[src/rtl/tone_pkg.sv]
// Shared constants for the tone generator: octave/note codes, FSM states and
// the note frequency table used to derive half periods at elaboration time.
package tone_pkg;

  localparam int OCT_NORMAL = 0;
  localparam int OCT_LOW    = 1;
  localparam int OCT_HIGH   = 2;
  localparam int NOTE_REST  = 0;

  // do..si in centi-hertz so rounding stays in integer arithmetic
  localparam longint FREQ_CHZ [1:7] = '{
    64'd26163, 64'd29366, 64'd32963, 64'd34923, 64'd39200, 64'd44000, 64'd49388
  };

  typedef enum logic {
    ST_IDLE = 1'b0,
    ST_RUN  = 1'b1
  } tone_state_e;

  function automatic longint half_period(input longint clk_hz, input int note);
    if (note < 1 || note > 7) return 64'd0;
    return (clk_hz * 100 + FREQ_CHZ[note]) / (2 * FREQ_CHZ[note]);
  endfunction

endpackage

[src/rtl/tone_gen_if.sv]
// Note-source bus between the mode controllers (master) and the tone
// generator (slave), plus the generator's status and speaker outputs.
interface tone_gen_if #(
  parameter int N_SRC  = 6,
  parameter int NOTE_W = 3,
  parameter int OCT_W  = 2
);
  localparam int SEL_W = $clog2(N_SRC);

  logic                      enable;
  logic [N_SRC*NOTE_W-1:0]   src_note;
  logic [N_SRC*OCT_W-1:0]    src_oct;
  logic [SEL_W-1:0]          src_sel;
  logic                      speaker;
  logic                      tone_active;
  logic                      note_ack;

  modport master (
    output enable, src_note, src_oct, src_sel,
    input  speaker, tone_active, note_ack
  );

  modport slave (
    input  enable, src_note, src_oct, src_sel,
    output speaker, tone_active, note_ack
  );
endinterface

[src/rtl/tone_period_lut.sv]
// Combinational (note, octave) -> half-period lookup; rests and codes
// outside do..si yield 0.
module tone_period_lut
  import tone_pkg::*;
#(
  parameter longint CLK_HZ = 100_000_000,
  parameter int     NOTE_W = 3,
  parameter int     OCT_W  = 2,
  parameter int     CNT_W  = 32
) (
  input  logic [NOTE_W-1:0] note,
  input  logic [OCT_W-1:0]  oct,
  output logic [CNT_W-1:0]  hp
);

  localparam logic [CNT_W-1:0] HP_TAB [8] = '{
    '0,
    CNT_W'(half_period(CLK_HZ, 1)), CNT_W'(half_period(CLK_HZ, 2)),
    CNT_W'(half_period(CLK_HZ, 3)), CNT_W'(half_period(CLK_HZ, 4)),
    CNT_W'(half_period(CLK_HZ, 5)), CNT_W'(half_period(CLK_HZ, 6)),
    CNT_W'(half_period(CLK_HZ, 7))
  };

  logic [CNT_W-1:0] base;

  always_comb begin
    base = '0;
    for (int k = 1; k <= 7; k++) begin
      if (note == NOTE_W'(k)) base = HP_TAB[k];
    end
  end

  always_comb begin
    if (oct == OCT_W'(OCT_LOW))
      hp = base << 1;
    else if (oct == OCT_W'(OCT_HIGH))
      hp = base >> 1;
    else
      hp = base;
  end

endmodule

[src/rtl/tone_gen.sv]
// Square-wave tone generator: source mux, registered half-period request and
// a generator that only applies a new half period on a waveform edge.
//
// state   | meaning
// ST_IDLE | silent, waiting for a non-zero half-period request
// ST_RUN  | counting half periods and toggling speaker
module tone_gen
  import tone_pkg::*;
#(
  parameter longint CLK_HZ = 100_000_000,
  parameter int     N_SRC  = 6,
  parameter int     NOTE_W = 3,
  parameter int     OCT_W  = 2,
  parameter int     CNT_W  = 32
) (
  input logic       clk,
  input logic       rst_n,
  tone_gen_if.slave bus
);

  localparam int SEL_W = $clog2(N_SRC);

  logic [NOTE_W-1:0] sel_note;
  logic [OCT_W-1:0]  sel_oct;
  logic              sel_valid;
  logic [CNT_W-1:0]  lut_hp;
  logic [CNT_W-1:0]  req_hp;
  logic [CNT_W-1:0]  active_hp;
  logic [CNT_W-1:0]  cnt;
  tone_state_e       state;

  always_comb begin
    sel_note  = '0;
    sel_oct   = '0;
    sel_valid = 1'b0;
    for (int i = 0; i < N_SRC; i++) begin
      if (bus.src_sel == SEL_W'(i)) begin
        sel_note  = bus.src_note[i*NOTE_W +: NOTE_W];
        sel_oct   = bus.src_oct[i*OCT_W +: OCT_W];
        sel_valid = 1'b1;
      end
    end
  end

  tone_period_lut #(
    .CLK_HZ (CLK_HZ),
    .NOTE_W (NOTE_W),
    .OCT_W  (OCT_W),
    .CNT_W  (CNT_W)
  ) u_lut (
    .note (sel_note),
    .oct  (sel_oct),
    .hp   (lut_hp)
  );

  always_ff @(posedge clk) begin
    if (!rst_n)
      req_hp <= '0;
    else if (bus.enable && sel_valid)
      req_hp <= lut_hp;
    else
      req_hp <= '0;
  end

  always_ff @(posedge clk) begin
    if (!rst_n) begin
      state           <= ST_IDLE;
      active_hp       <= '0;
      cnt             <= '0;
      bus.speaker     <= 1'b0;
      bus.tone_active <= 1'b0;
      bus.note_ack    <= 1'b0;
    end else begin
      bus.note_ack <= 1'b0;
      case (state)
        ST_IDLE: begin
          bus.speaker <= 1'b0;
          if (req_hp != '0) begin
            active_hp       <= req_hp;
            cnt             <= '0;
            bus.note_ack    <= 1'b1;
            bus.tone_active <= 1'b1;
            state           <= ST_RUN;
          end
        end
        ST_RUN: begin
          // a rest silences immediately, even on the cycle a wrap would occur
          if (req_hp == '0) begin
            bus.speaker     <= 1'b0;
            cnt             <= '0;
            active_hp       <= '0;
            bus.tone_active <= 1'b0;
            state           <= ST_IDLE;
          end else if (cnt == active_hp - CNT_W'(1)) begin
            bus.speaker <= ~bus.speaker;
            cnt         <= '0;
            if (req_hp != active_hp) begin
              active_hp    <= req_hp;
              bus.note_ack <= 1'b1;
            end
          end else begin
            cnt <= cnt + CNT_W'(1);
          end
        end
        default: state <= ST_IDLE;
      endcase
    end
  end

endmodule
[src/flat_wrapper.sv]
// flat-port wrapper written by rule: the top's interface ports become plain ports
module tone_gen_flat import tone_pkg::*;
#(
  parameter longint CLK_HZ = 100_000_000,
  parameter int     N_SRC  = 6,
  parameter int     NOTE_W = 3,
  parameter int     OCT_W  = 2,
  parameter int     CNT_W  = 32
)
  (clk, rst_n, bus_enable, bus_src_note, bus_src_oct, bus_src_sel, bus_speaker, bus_tone_active, bus_note_ack);
  tone_gen_if #(.N_SRC(N_SRC), .NOTE_W(NOTE_W), .OCT_W(OCT_W)) bus_i ();
  input logic clk;
  input logic rst_n;
  input wire logic [$bits(bus_i.enable)-1:0] bus_enable;
  input wire logic [$bits(bus_i.src_note)-1:0] bus_src_note;
  input wire logic [$bits(bus_i.src_oct)-1:0] bus_src_oct;
  input wire logic [$bits(bus_i.src_sel)-1:0] bus_src_sel;
  output wire logic [$bits(bus_i.speaker)-1:0] bus_speaker;
  output wire logic [$bits(bus_i.tone_active)-1:0] bus_tone_active;
  output wire logic [$bits(bus_i.note_ack)-1:0] bus_note_ack;
  assign bus_i.enable = bus_enable;
  assign bus_i.src_note = bus_src_note;
  assign bus_i.src_oct = bus_src_oct;
  assign bus_i.src_sel = bus_src_sel;
  assign bus_speaker = bus_i.speaker;
  assign bus_tone_active = bus_i.tone_active;
  assign bus_note_ack = bus_i.note_ack;
  tone_gen #(.CLK_HZ(CLK_HZ), .N_SRC(N_SRC), .NOTE_W(NOTE_W), .OCT_W(OCT_W), .CNT_W(CNT_W)) u_core (.clk(clk), .rst_n(rst_n), .bus(bus_i));
endmodule
[config.mk]
export PLATFORM = ihp-sg13g2
export DESIGN_NAME = tone_gen_flat
export DESIGN_NICKNAME = d
export VERILOG_FILES = /design/src/rtl/tone_pkg.sv /design/src/rtl/tone_gen_if.sv /design/src/rtl/tone_period_lut.sv /design/src/rtl/tone_gen.sv /design/src/flat_wrapper.sv
export SDC_FILE = /design/constraint.sdc
export NUM_CORES = 1
export LEC_CHECK = 0
export ABC_AREA = 1
export BUFFER_PORTS_ARGS = -buffer_cell sg13g2_buf_4
export CORE_MARGIN = 22
export CORE_UTILIZATION = 40
export CTS_CLUSTER_SIZE = 8
export DETAILED_ROUTE_END_ITERATION = 16
export SYNTH_ARGS = -nofsm -noshare
export SYNTH_HDL_FRONTEND = slang
export SYNTH_SLANG_ARGS = --single-unit
export TNS_END_PERCENT = 5
[constraint.sdc]
create_clock -name clk -period 2.1 [get_ports clk]
set_input_delay 0.105 -clock clk [delete_from_list [all_inputs] [get_ports clk]]
set_output_delay 0.105 -clock clk [all_outputs]
set_load 0.005 [all_outputs]
==> results.txt, run 1 <==
----------------------------------------------------
[CTS]
  Deepest clock path buffer count ... 2
  CTS sink cnt ... between 70 and 80
  Clock transition at path regs ... around 0.030 ns
  Number of buffers inserted during clock tree synthesis ... 17
  Htree depth ... 4
  Clock insertion delay at the later pin of the skew report ... 0.30 ns
  Root buffer selected by CTS ... sg13g2_buf_8
  Hold buffers post-CTS ... 0
  TritonCTS clock tree ... done

[Pwr]
  Maximum resistive drop on vdd ... between 0.006 and 0.007 V
  Sequential fraction of design power ... between 40% and 50%
  Internal Power ... ~3.9 mW
  Power per cell area ... roughly 470 nW/um^2
  Leak ... a little over 700 nW
  Net switching power figure ... between 1 and 1.5 mW
  Sw frac ... around a quarter
  Part of the power in combinational logic ... between 20% and 30%
  Portion of total power attributed to the clock network ... a little under a third

[Placement]
  Port Buffer Count ... 38
  Cell Count Post-Placement ... roughly 840
  Worst slack at placement ... -0.185 ns
  Placer's final routability congestion estimate ... between 0.5 and 0.6
  DP Wirelength ... 14400 um

[Floorplan]
  Core area ... between 20000 and 25000 um^2
  Die Area ... approximately 37000 um^2
  Effective utilization at floorplan ... between 40% and 50%
  Die span in x ... approximately 190 um
  Tapcells ... 0
  Number of placement rows ... 39
  Die height ... 192 um
  IO Pins ... 39

[Yosys]
  YS warnings ... 1
  Synth top area share ... between 40% and 50%
  Sequential cell area fraction in the yosys report ... 41.1%
  Number of standard cells after synthesis ... ~680
  Number of unique standard cell types used by synthesis ... 28
  Number of register bits inferred by synthesis ... 74
  Top cells by instance count after synthesis ... 116 x sg13g2_nand2_1, 96 x sg13g2_inv_1, 74 x sg13g2_dfrbpq_1
  Post-synth top area cell ... sg13g2_dfrbpq_1
  Synth Cell Area ... ~8800 um^2
  Leading post-synthesis cells by cell area ... sg13g2_dfrbpq_1 41%, sg13g2_nand2_1 9.6%, sg13g2_nand3_1 7.5%
  Mean instance size in the synthesized netlist ... roughly 13 um^2
  Most used DFF post-synth ... sg13g2_dfrbpq_1
  Most used standard cell by instance count after synthesis ... sg13g2_nand2_1

[Route]
  Post-detailed-route via-to-cell ratio ... approximately 5.7
  Routed vias ... a little under 5000
  DR pass1 iterations ... 5
  Post-detailed-route count of antenna-violating nets ... 0
  Overall routed net length ... 17900 um
  DRC Markers ... 0
  Wire length per cell ... a little over 20 um
  Iteration-0 DRC Markers ... 310

[Critical path]
  Beginning of the worst register-to-register path ... u_core.active_hp[0]
  R2R Path End ... u_core.active_hp[0]
  Startpoint-to-endpoint class of the critical path ... reg2reg
  Critical Path Source Type ... flip-flop
  Worst Setup SP ... u_core.active_hp[0]
  Critical Path Fanout Max ... 8
  Cell-by-cell trace of the critical path ... nor2_2 > buf_2 > nand3_1 > nor2_2 > nand3_1 > nand2_1 > xnor2_1 > nand2_1 > nor2_2 > nand3_1 > nor2_2 > nand3_1 > nor2_1 > nand3_1 > nor3_2 > nand4_1 > buf_4 > buf_8 > nand3_1 > nand2_1 > nor2b_1
  Reg-to-reg setup timing slack ... -0.18 ns
  Arrival time at the worst endpoint ... roughly 2.4 ns
  CP most frequent cell ... sg13g2_nand3_1
  CP Capture Point ... u_core.active_hp[0]
  Number of cells traversed by the worst register-to-register path ... 21
  Delay contributed by the slowest stage of the critical path ... between 0.15 and 0.2 ns
  Crit. End Element ... flip-flop
  Critical-path top delay cell ... sg13g2_dfrbpq_2
  Worst path required time ... roughly 2.3 ns

[Global routing]
  Wire length of the first global-routing pass ... roughly 29000 um
  Final global-route overflow total ... 0
  Vias in the first global route ... around 4800
  Largest net degree at the start of global routing ... 17
  Global-route total usage across every layer ... between 6 and 7%
  Initial antenna violation count ... 0

[Flow run]
  Total of max-cap violations ... 0

[Finish]
  Synth-to-Final Area Change ... 27.8%
  Non-filler cells, final ... between 800 and 900
  Number of nets in the layout ... around 900
  Number of diodes added for antenna fixing ... 0
  Fraction of final layout cells with drive strength greater than 1 ... between 10% and 20%
  Fillers ... around 1300

[Run status]
  Outcome ... complete, but fails checks
  Failing checks ... max-fanout violations, negative setup slack

[STA]
  Final hold violation count ... 0
  Final setup skew ... 0.0140 ns
  Post-layout worst setup margin ... -0.181 ns
  Fin crit period ... between 2 and 2.5 ns
  Max-slew violation total from the final report ... 0
  Max-fanout violation count ... 1
  Share of the clock period used by the worst path after layout ... 109%
  Worst-margin pin slew ... between 0.3 and 0.4 ns
  Maximum clock rate ... around 0.44 GHz
  Unrepaired setup endpoints after global routing ... true
  Worst max-slew margin expressed relative to the limit ... between 80 and 90%
  Setup Viol. Count Final ... 40

[Worst hold path]
  Kind of path behind the tightest hold check ... in2reg

----------------------------------------------------
==> power by group through the flow <==
stage          sequential (mW)  clock, mW  combinational [mW]
2_1_floorplan             2.19          0               0.990
3_3_place_gp              2.20          0                1.34
3_5_place_dp              2.21          0                1.37
4_1_cts                   2.19       1.64                1.42
5_1_grt                   2.20       1.69                1.62
6_report                  2.19       1.61                1.45
==> area by class of cell <==
| type | instances | area, um^2 | area share [%] |
|---|---|---|---|
| clock buffers | 17 | 749 | 6.65 |
| clock inverters | 6 | 32.7 | 0.290 |
| inverters | 97 | 530 | 4.70 |
| multi-input cells | 483 | 4520 | 40.1 |
| flip-flops and latches | 74 | 3630 | 32.2 |
| tie cells | 74 | 537 | 4.76 |
| repair buffers | 120 | 1280 | 11.3 |
==> layout by cell type, fill, tap and decap left out, types with 23 or more instances in the layout <==
cell and count:
sg13g2_nand3_1 73, sg13g2_buf_4 41, sg13g2_nor3_1 26, sg13g2_xnor2_1 25, sg13g2_dfrbpq_1 73, sg13g2_nor2b_1 23, sg13g2_buf_1 68, sg13g2_inv_1 102
sg13g2_a21oi_1 30, sg13g2_tiehi 74, sg13g2_nand2_1 113, sg13g2_nor2_1 62
==> layer usage <==
layer / wire length (um) / track usage [%]
Metal2: 9600 / 18.2
Metal3: 7140 / 9.55
Metal4: 1120 / 0.220
Metal5: 44 / 0
==> critical path, delay by kind of cell (launching register included) <==
| family | cells | cell delay, ns |
|---|---|---|
| xor gates and xnor gates | 1 | 0.09 |
| buffers and inverters | 3 | 0.30 |
| and+or+nand+nor | 17 | 1.58 |
| DFF | 1 | 0.19 |
==> worst min-delay path by stage <==
stage,start,cells past startpoint,end,slack (ns)
floorplan,u_core.bus.note_ack,0,bus_note_ack,0.26
global placement,u_core.bus.tone_active,2,u_core.bus.tone_active,0.29
detailed placement,u_core.bus.tone_active,2,u_core.bus.tone_active,0.29
CTS,bus_enable,3,u_core.req_hp[10],0.02
global route,bus_enable,3,u_core.req_hp[17],0.06
finish,bus_enable,3,u_core.req_hp[10],0.04
==> kinds of logic after synthesis <==
group | count (synthesis) | share of synthesized area, %
simple gates | 369 | 35.3
buf+inv | 117 | 8.81
compound gates | 77 | 8.59
flops | 74 | 41.1
xor+xnor | 37 | 6.09
other cells | 1 | 0.0823
==> stage by stage <==
stage	util, %	power (mW)	hold WS (ns)	TNS, ns	cell area [um^2]
after floorplan	-	3.18	0.260	-0.408	9350
after global placement	47.0	3.55	0.287	-3.99	10300
after detailed placement	47.0	3.58	0.292	-5.31	10300
after CTS	51.0	5.25	0.0249	-3.21	11200
after global routing	51.5	5.51	0.0568	-13.90	11300
final	51.5	5.25	0.0368	-5.50	11300
==> sequential cells by signal (all words and copies together) (netlist names) <==
register,count
u_core.req_hp,19
u_core.state,1
u_core.bus.tone_active,1
u_core.bus.speaker,1
u_core.cnt,32
u_core.active_hp,19
u_core.bus.note_ack,1
==> timing repair <==
item / 4_1_cts / 5_1_grt
pin swaps: 2 / 7
gates resized for setup: 14 / 18
setup buffers: 4 / 2
setup endpoints to repair: 41 / 48
Power figures use the tool's default switching activity.
==> run 2, diff against run 1 <==
CORE_ASPECT_RATIO = 0.8   (was default)
==> results.txt, run 2 (same netlist as run 1, synthesis figures left out) <==
----------------------------------------------------
[CTS]
  Deepest clock path buffer count ... 2
  Clock insertion delay at the later pin of the skew report ... around 0.30 ns
  Hold buffers post-CTS ... 0
  Root buffer selected by CTS ... sg13g2_buf_8
  Clock transition at path regs ... around 0.030 ns
  TritonCTS clock tree ... done
  Number of buffers inserted during clock tree synthesis ... 17
  CTS sink cnt ... 74
  Htree depth ... 4

[Finish]
  Non-filler cells, final ... between 800 and 900
  Post-layout utilization of the core ... a little over half
  Number of nets in the layout ... 901
  Synth-to-Final Area Change ... 27.3%
  Number of flip-flops in the largest register ... 32
  Commonest cells after routing, fill and taps aside ... 112 x sg13g2_nand2_1, 100 x sg13g2_inv_1, 74 x sg13g2_dfrbpq_1, 74 x sg13g2_tiehi, 73 x sg13g2_nand3_1
  Regs by FF count ... u_core.cnt: 32 flops, u_core.active_hp: 19 flops, u_core.req_hp: 19 flops
  Leading cell type in the layout, fill and taps excluded ... sg13g2_nand2_1
  Fraction of final layout cells with drive strength greater than 1 ... a little over a tenth
  Number of diodes added for antenna fixing ... 0
  Register containing the most flip-flops in the final layout ... u_core.cnt

[STA]
  Max-fanout violation count ... 1
  Setup Viol. Count Final ... 38
  Worst max-slew margin expressed relative to the limit ... 86.6%
  Worst-margin pin slew ... approximately 0.34 ns
  Maximum clock rate ... roughly 0.44 GHz
  Hold WS ... roughly 0.064 ns
  Final setup skew ... about 0.013 ns
  Unrepaired setup endpoints after global routing ... true
  Final hold violation count ... 0
  Post-layout worst setup margin ... -0.158 ns
  Share of the clock period used by the worst path after layout ... 108%
  Fin crit period ... 2.26 ns
  Max-slew violation total from the final report ... 0

[Pwr]
  Power per cell area ... around 470 nW/um^2
  Maximum resistive drop on vdd ... about 0.014 V
  Leak ... roughly 680 nW

[Floorplan]
  Die Area ... approximately 37000 um^2
  Tapcells ... 0
  Core area ... between 20000 and 25000 um^2
  IO Pins ... 39
  Die span in x ... around 210 um
  Die height ... around 180 um
  Effective utilization at floorplan ... 41.4%
  Number of placement rows ... 34

[Critical path]
  Delay contributed by the slowest stage of the critical path ... 0.20 ns
  Critical Path Source Type ... flip-flop
  Arrival time at the worst endpoint ... about 2.4 ns
  Startpoint-to-endpoint class of the critical path ... reg2reg
  Crit. End Element ... flip-flop
  Worst path required time ... between 2 and 2.5 ns
  Critical path's top delay family ... simple AND/OR/NAND/NOR gates
  Critical Path Fanout Max ... 8
  Critical-path top delay cell ... sg13g2_nand3_1
  Cell-by-cell trace of the critical path ... nor2_2 > nand4_1 > nor3_2 > nand4_1 > buf_1 > nor3_2 > nand3_1 > nor2_2 > nand3_1 > nand2_1 > nand2_1 > nand2_1 > nand2_1 > nor3_2 > nand3_1 > nand2_2 > buf_8 > nand3_1 > nor2b_1
  Number of buffers and inverters on the critical path ... 2

[Route]
  Post-detailed-route count of antenna-violating nets ... 0
  Routed vias ... between 4000 and 5000
  Post-detailed-route via-to-cell ratio ... between 5 and 6
  Iteration-0 DRC Markers ... 223
  DRC Markers ... 0
  Overall routed net length ... 18300 um
  Wire length per cell ... roughly 21 um
  DR pass1 iterations ... 4

[Global routing]
  Largest net degree at the start of global routing ... 17
  Final global-route overflow total ... 0
  Initial antenna violation count ... 0
  Wire length of the first global-routing pass ... between 20000 and 30000 um
  Global-route total usage across every layer ... under 10%
  Vias in the first global route ... 5048

[Placement]
  Port Buffer Count ... 38
  Placer's final routability congestion estimate ... between 0.5 and 0.6
  Cell Count Post-Placement ... ~840
  DP Wirelength ... approximately 15000 um

[Worst hold path]
  Kind of path behind the tightest hold check ... in2reg

[Run status]
  Outcome ... complete, but fails checks
  Failing checks ... max-fanout violations, negative setup slack

[Flow run]
  Total of max-cap violations ... 0

----------------------------------------------------
[run 2: cell count changes in the layout (fill, tap and decap cells not counted), moves of 2 or more]
cell,previous run,this run
sg13g2_buf_2,5,3
sg13g2_buf_4,41,43
sg13g2_inv_1,102,100
sg13g2_inv_2,1,3
sg13g2_nor3_1,26,30
sg13g2_nor3_2,13,9
[run 2: path summary, 6_finish.rpt]
kind | slack (ns) | to | cells after the start | startpoint
max reg2reg | -0.16 | u_core.active_hp[2] | 19 | u_core.active_hp[0]
min reg2reg | 0.30 | u_core.bus.tone_active | 2 | u_core.bus.tone_active
min | 0.06 | u_core.cnt[18] | 3 | rst_n
max | -0.16 | u_core.active_hp[2] | 19 | u_core.active_hp[0]
[run 2: worst reg2reg max path, stage delays in order (launching register included)]
cell and delay, ns:
sg13g2_dfrbpq_1 0.18, sg13g2_nor2_2 0.07, sg13g2_nand4_1 0.13, sg13g2_nor3_2 0.12, sg13g2_nand4_1 0.14, sg13g2_buf_1 0.11
sg13g2_nor3_2 0.09, sg13g2_nand3_1 0.20, sg13g2_nor2_2 0.12, sg13g2_nand3_1 0.11, sg13g2_nand2_1 0.07, sg13g2_nand2_1 0.05
sg13g2_nand2_1 0.04, sg13g2_nand2_1 0.06, sg13g2_nor3_2 0.12, sg13g2_nand3_1 0.14, sg13g2_nand2_2 0.12, sg13g2_buf_8 0.11
sg13g2_nand3_1 0.08, sg13g2_nor2b_1 0.09
[run 2: cell type report]
cell class,count,area (um^2)
Sequential cell,74,3630
Multi-Input combinational cell,483,4490
Clock inverter,6,32.7
Clock buffer,17,749
Timing Repair Buffer,118,1260
Inverter,97,533
Fill cell,1269,10100
Tie cell,74,537
[run 2: per-layer routing]
layer	vias up	track usage, %	share of wire (%)	wire (um)
Metal5	-	0	0.044	8
Metal4	4	0.230	1.9	343
Metal3	67	12.2	49	8900
Metal2	2110	15.2	49	9030
Metal1	2590	-	-	-
[run 2: report_power, final]
part | switching, mW | total [mW] | internal, mW
clock network | 0.475 | 1.62 | 1.15
registers | 0.0833 | 2.19 | 2.11
logic | 0.819 | 1.48 | 0.660
[run 2: stage by stage]
| stage | power [mW] | instance area, um^2 | setup TNS [ns] | worst slack [ns] |
|---|---|---|---|---|
| after floorplan | 3.18 | 9350 | -0.408 | -0.0408 |
| after global routing | 5.58 | 11200 | -11.56 | -0.371 |
| final | 5.29 | 11200 | -4.19 | -0.158 |
| after CTS | 5.29 | 11100 | -3.60 | -0.159 |
| after global placement | 3.58 | 10300 | -3.35 | -0.140 |
| after detailed placement | 3.60 | 10300 | -6.11 | -0.205 |
[run 2: repair_timing]
item,CTS,global route
setup buffers,8,0
resized for setup,8,16
endpoints found under the setup margin,40,48
gates cloned,0,0
pin swaps,2,3
==> run 3, diff against run 2 <==
==> constraint.sdc (replaced) <==
create_clock -name clk -period 2.1 [get_ports clk]
set_input_delay 0.42 -clock clk [delete_from_list [all_inputs] [get_ports clk]]
set_output_delay 0.42 -clock clk [all_outputs]
set_load 0.005 [all_outputs]
==> results.txt, run 3 (same netlist as run 1, synthesis figures left out) <==
----------------------------------------------------
[Floorplan]
  Core area ... between 20000 and 25000 um^2
  Effective utilization at floorplan ... ~41%
  Die height ... roughly 180 um
  Die Area ... around 37000 um^2
  IO Pins ... 39
  Number of placement rows ... 34
  Tapcells ... 0
  Die span in x ... about 210 um

[Global routing]
  Wire length of the first global-routing pass ... slightly below 30000 um
  Initial antenna violation count ... 0
  Largest net degree at the start of global routing ... 17
  Final global-route overflow total ... 0
  Vias in the first global route ... ~5000
  Global-route total usage across every layer ... ~6.8%

[Pwr]
  Sequential fraction of design power ... 41.4%
  Net switching power figure ... between 1 and 1.5 mW
  Portion of total power attributed to the clock network ... a little under a third
  Total power ... roughly 5.3 mW
  Leak ... 681 nW
  Maximum resistive drop on vdd ... about 0.011 V
  Sw frac ... 26.0%
  Part of the power in combinational logic ... between 20 and 30%
  Power per cell area ... 473 nW/um^2
  Internal Power ... 3.92 mW

[Finish]
  Fillers ... about 1300
  Fraction of final layout cells with drive strength greater than 1 ... approximately 12%
  Commonest cells after routing, fill and taps aside ... 111 x sg13g2_nand2_1, 102 x sg13g2_inv_1, 74 x sg13g2_tiehi
  Total area of sequential cells ... between 3000 and 4000 um^2
  Number of flip-flops in the largest register ... 32
  Number of diodes added for antenna fixing ... 0
  Synth-to-Final Area Change ... 27.0%
  Regs by FF count ... u_core.cnt: 32 flops, u_core.active_hp: 19 flops, u_core.req_hp: 19 flops
  Multi-input gate area in the final layout ... approximately 4500 um^2
  Number of nets in the layout ... between 800 and 900
  Register containing the most flip-flops in the final layout ... u_core.cnt
  Total non-filler cell area in the finished layout ... approximately 11000 um^2
  Leading cell type in the layout, fill and taps excluded ... sg13g2_nand2_1

[Worst hold path]
  Kind of path behind the tightest hold check ... reg2reg

[Run status]
  Outcome ... complete, but fails checks
  Failing checks ... max-fanout violations, negative setup slack

[CTS]
  CTS sink cnt ... 74
  TritonCTS clock tree ... done
  Deepest clock path buffer count ... 2
  Clock transition at path regs ... 0.03 ns
  Clock insertion delay at the later pin of the skew report ... ~0.30 ns
  Number of buffers inserted during clock tree synthesis ... 17
  Htree depth ... 4
  Root buffer selected by CTS ... sg13g2_buf_8

[STA]
  Max-fanout violation count ... 1
  Fin crit period ... around 2.2 ns
  Unrepaired setup endpoints after global routing ... true
  Maximum clock rate ... around 0.45 GHz
  Final hold violation count ... 0
  Post-layout worst setup margin ... -0.120 ns
  Share of the clock period used by the worst path after layout ... 106%
  Worst-margin pin slew ... between 0.3 and 0.4 ns
  Worst max-slew margin expressed relative to the limit ... 86.4%
  Final setup skew ... around 0.009 ns
  Setup Viol. Count Final ... 38
  Max-slew violation total from the final report ... 0

[Critical path]
  Critical Path Fanout Max ... 8
  Delay contributed by the slowest stage of the critical path ... approximately 0.18 ns
  Number of buffers and inverters on the critical path ... 5
  Worst path required time ... 2.27 ns
  Critical-path top delay cell ... sg13g2_dfrbpq_2
  Critical path's top delay family ... simple AND/OR/NAND/NOR gates
  Arrival time at the worst endpoint ... around 2.4 ns
  Critical Path Source Type ... flip-flop
  Crit. End Element ... flip-flop
  Cell-by-cell trace of the critical path ... nor2_2 > nand4_1 > nor3_2 > nand4_1 > buf_2 > nor3_2 > nand3_1 > buf_1 > buf_1 > nand2_1 > nand2_1 > xnor2_1 > nand3_1 > nor3_2 > nand4_1 > buf_4 > buf_8 > nand3_1 > nand2_2 > nor2b_1
  Startpoint-to-endpoint class of the critical path ... reg2reg

[Route]
  Metal2 wire length ... a little under 9000 um
  Routed vias ... around 4800
  Iteration-0 DRC Markers ... around 220
  Overall routed net length ... between 15000 and 20000 um
  Routed wl Metal4 ... 545 um
  DR pass1 iterations ... 4
  DRC Markers ... 0
  Post-detailed-route via-to-cell ratio ... roughly 5.6
  Metal3 routed WL ... just under 9000 um
  Post-detailed-route count of antenna-violating nets ... 0
  Wire length per cell ... ~21 um

[Placement]
  DP Wirelength ... 15000 um
  Port Buffer Count ... 38
  Area after DPL ... approximately 10000 um^2
  Placer's final routability congestion estimate ... slightly above 0.5

[Flow run]
  Total of max-cap violations ... 0

----------------------------------------------------
-- run 3: final timing paths --
kind | start | to | slack, ns | cells after the start
setup / recovery | u_core.active_hp[1] | u_core.active_hp[14] | -0.12 | 20
hold reg to reg | u_core.bus.tone_active | u_core.bus.tone_active | 0.30 | 2
hold / removal | u_core.bus.tone_active | u_core.bus.tone_active | 0.30 | 2
setup reg to reg | u_core.active_hp[1] | u_core.active_hp[14] | -0.12 | 20
-- run 3: timing repair --
item                                    4_1_cts  5_1_grt
pin swaps                                     2       17
hold endpoints to repair                      0        0
setup buffers                                 2        2
hold buffers                                  0        0
resized for setup                             4       25
endpoints found under the setup margin       35       47
-- run 3: per-stage QoR --
stage	hold WS (ns)	instances	TNS [ns]	worst slack [ns]	utilization, %
2_1_floorplan	0.274	748	-0.408	-0.0408	-
3_3_place_gp	0.287	840	-2.09	-0.0961	48.3
3_5_place_dp	0.294	840	-2.53	-0.106	48.3
4_1_cts	0.303	865	-0.686	-0.0502	52.1
5_1_grt	0.318	867	-11.23	-0.322	52.6
6_report	0.297	867	-3.19	-0.120	52.6
-- run 3: power by group through the flow --
stage,registers [mW],clock network [mW],logic [mW]
4_1_cts,2.19,1.65,1.40
3_5_place_dp,2.21,0,1.39
5_1_grt,2.21,1.72,1.64
2_1_floorplan,2.19,0,0.990
6_report,2.19,1.62,1.48
3_3_place_gp,2.21,0,1.37
-- run 3: area by class of cell --
cell class / count / area share (%)
Multi-Input combinational cell: 483 / 40.0
Sequential cell: 74 / 32.4
Timing Repair Buffer: 116 / 11.1
Clock buffer: 17 / 6.69
Tie cell: 74 / 4.80
Inverter: 97 / 4.73
Clock inverter: 6 / 0.292
-- run 3: metal layers --
metal / vias up / track usage [%] / share of wire, %
Metal1: 2589 / - / -
Metal2: 2136 / 15.4 / 49
Metal3: 108 / 11.9 / 48
Metal4: 0 / 0.243 / 3.0
Metal5: - / 0 / 0
-- run 3: worst reg2reg max path: stages (launching register included) --
cell	delay (ns)
sg13g2_dfrbpq_2	0.18
sg13g2_nor2_2	0.07
sg13g2_nand4_1	0.17
sg13g2_nor3_2	0.14
sg13g2_nand4_1	0.10
sg13g2_buf_2	0.12
sg13g2_nor3_2	0.09
sg13g2_nand3_1	0.10
sg13g2_buf_1	0.10
sg13g2_buf_1	0.08
sg13g2_nand2_1	0.03
sg13g2_nand2_1	0.06
sg13g2_xnor2_1	0.08
sg13g2_nand3_1	0.11
sg13g2_nor3_2	0.14
sg13g2_nand4_1	0.13
sg13g2_buf_4	0.12
sg13g2_buf_8	0.09
sg13g2_nand3_1	0.05
sg13g2_nand2_2	0.06
sg13g2_nor2b_1	0.07
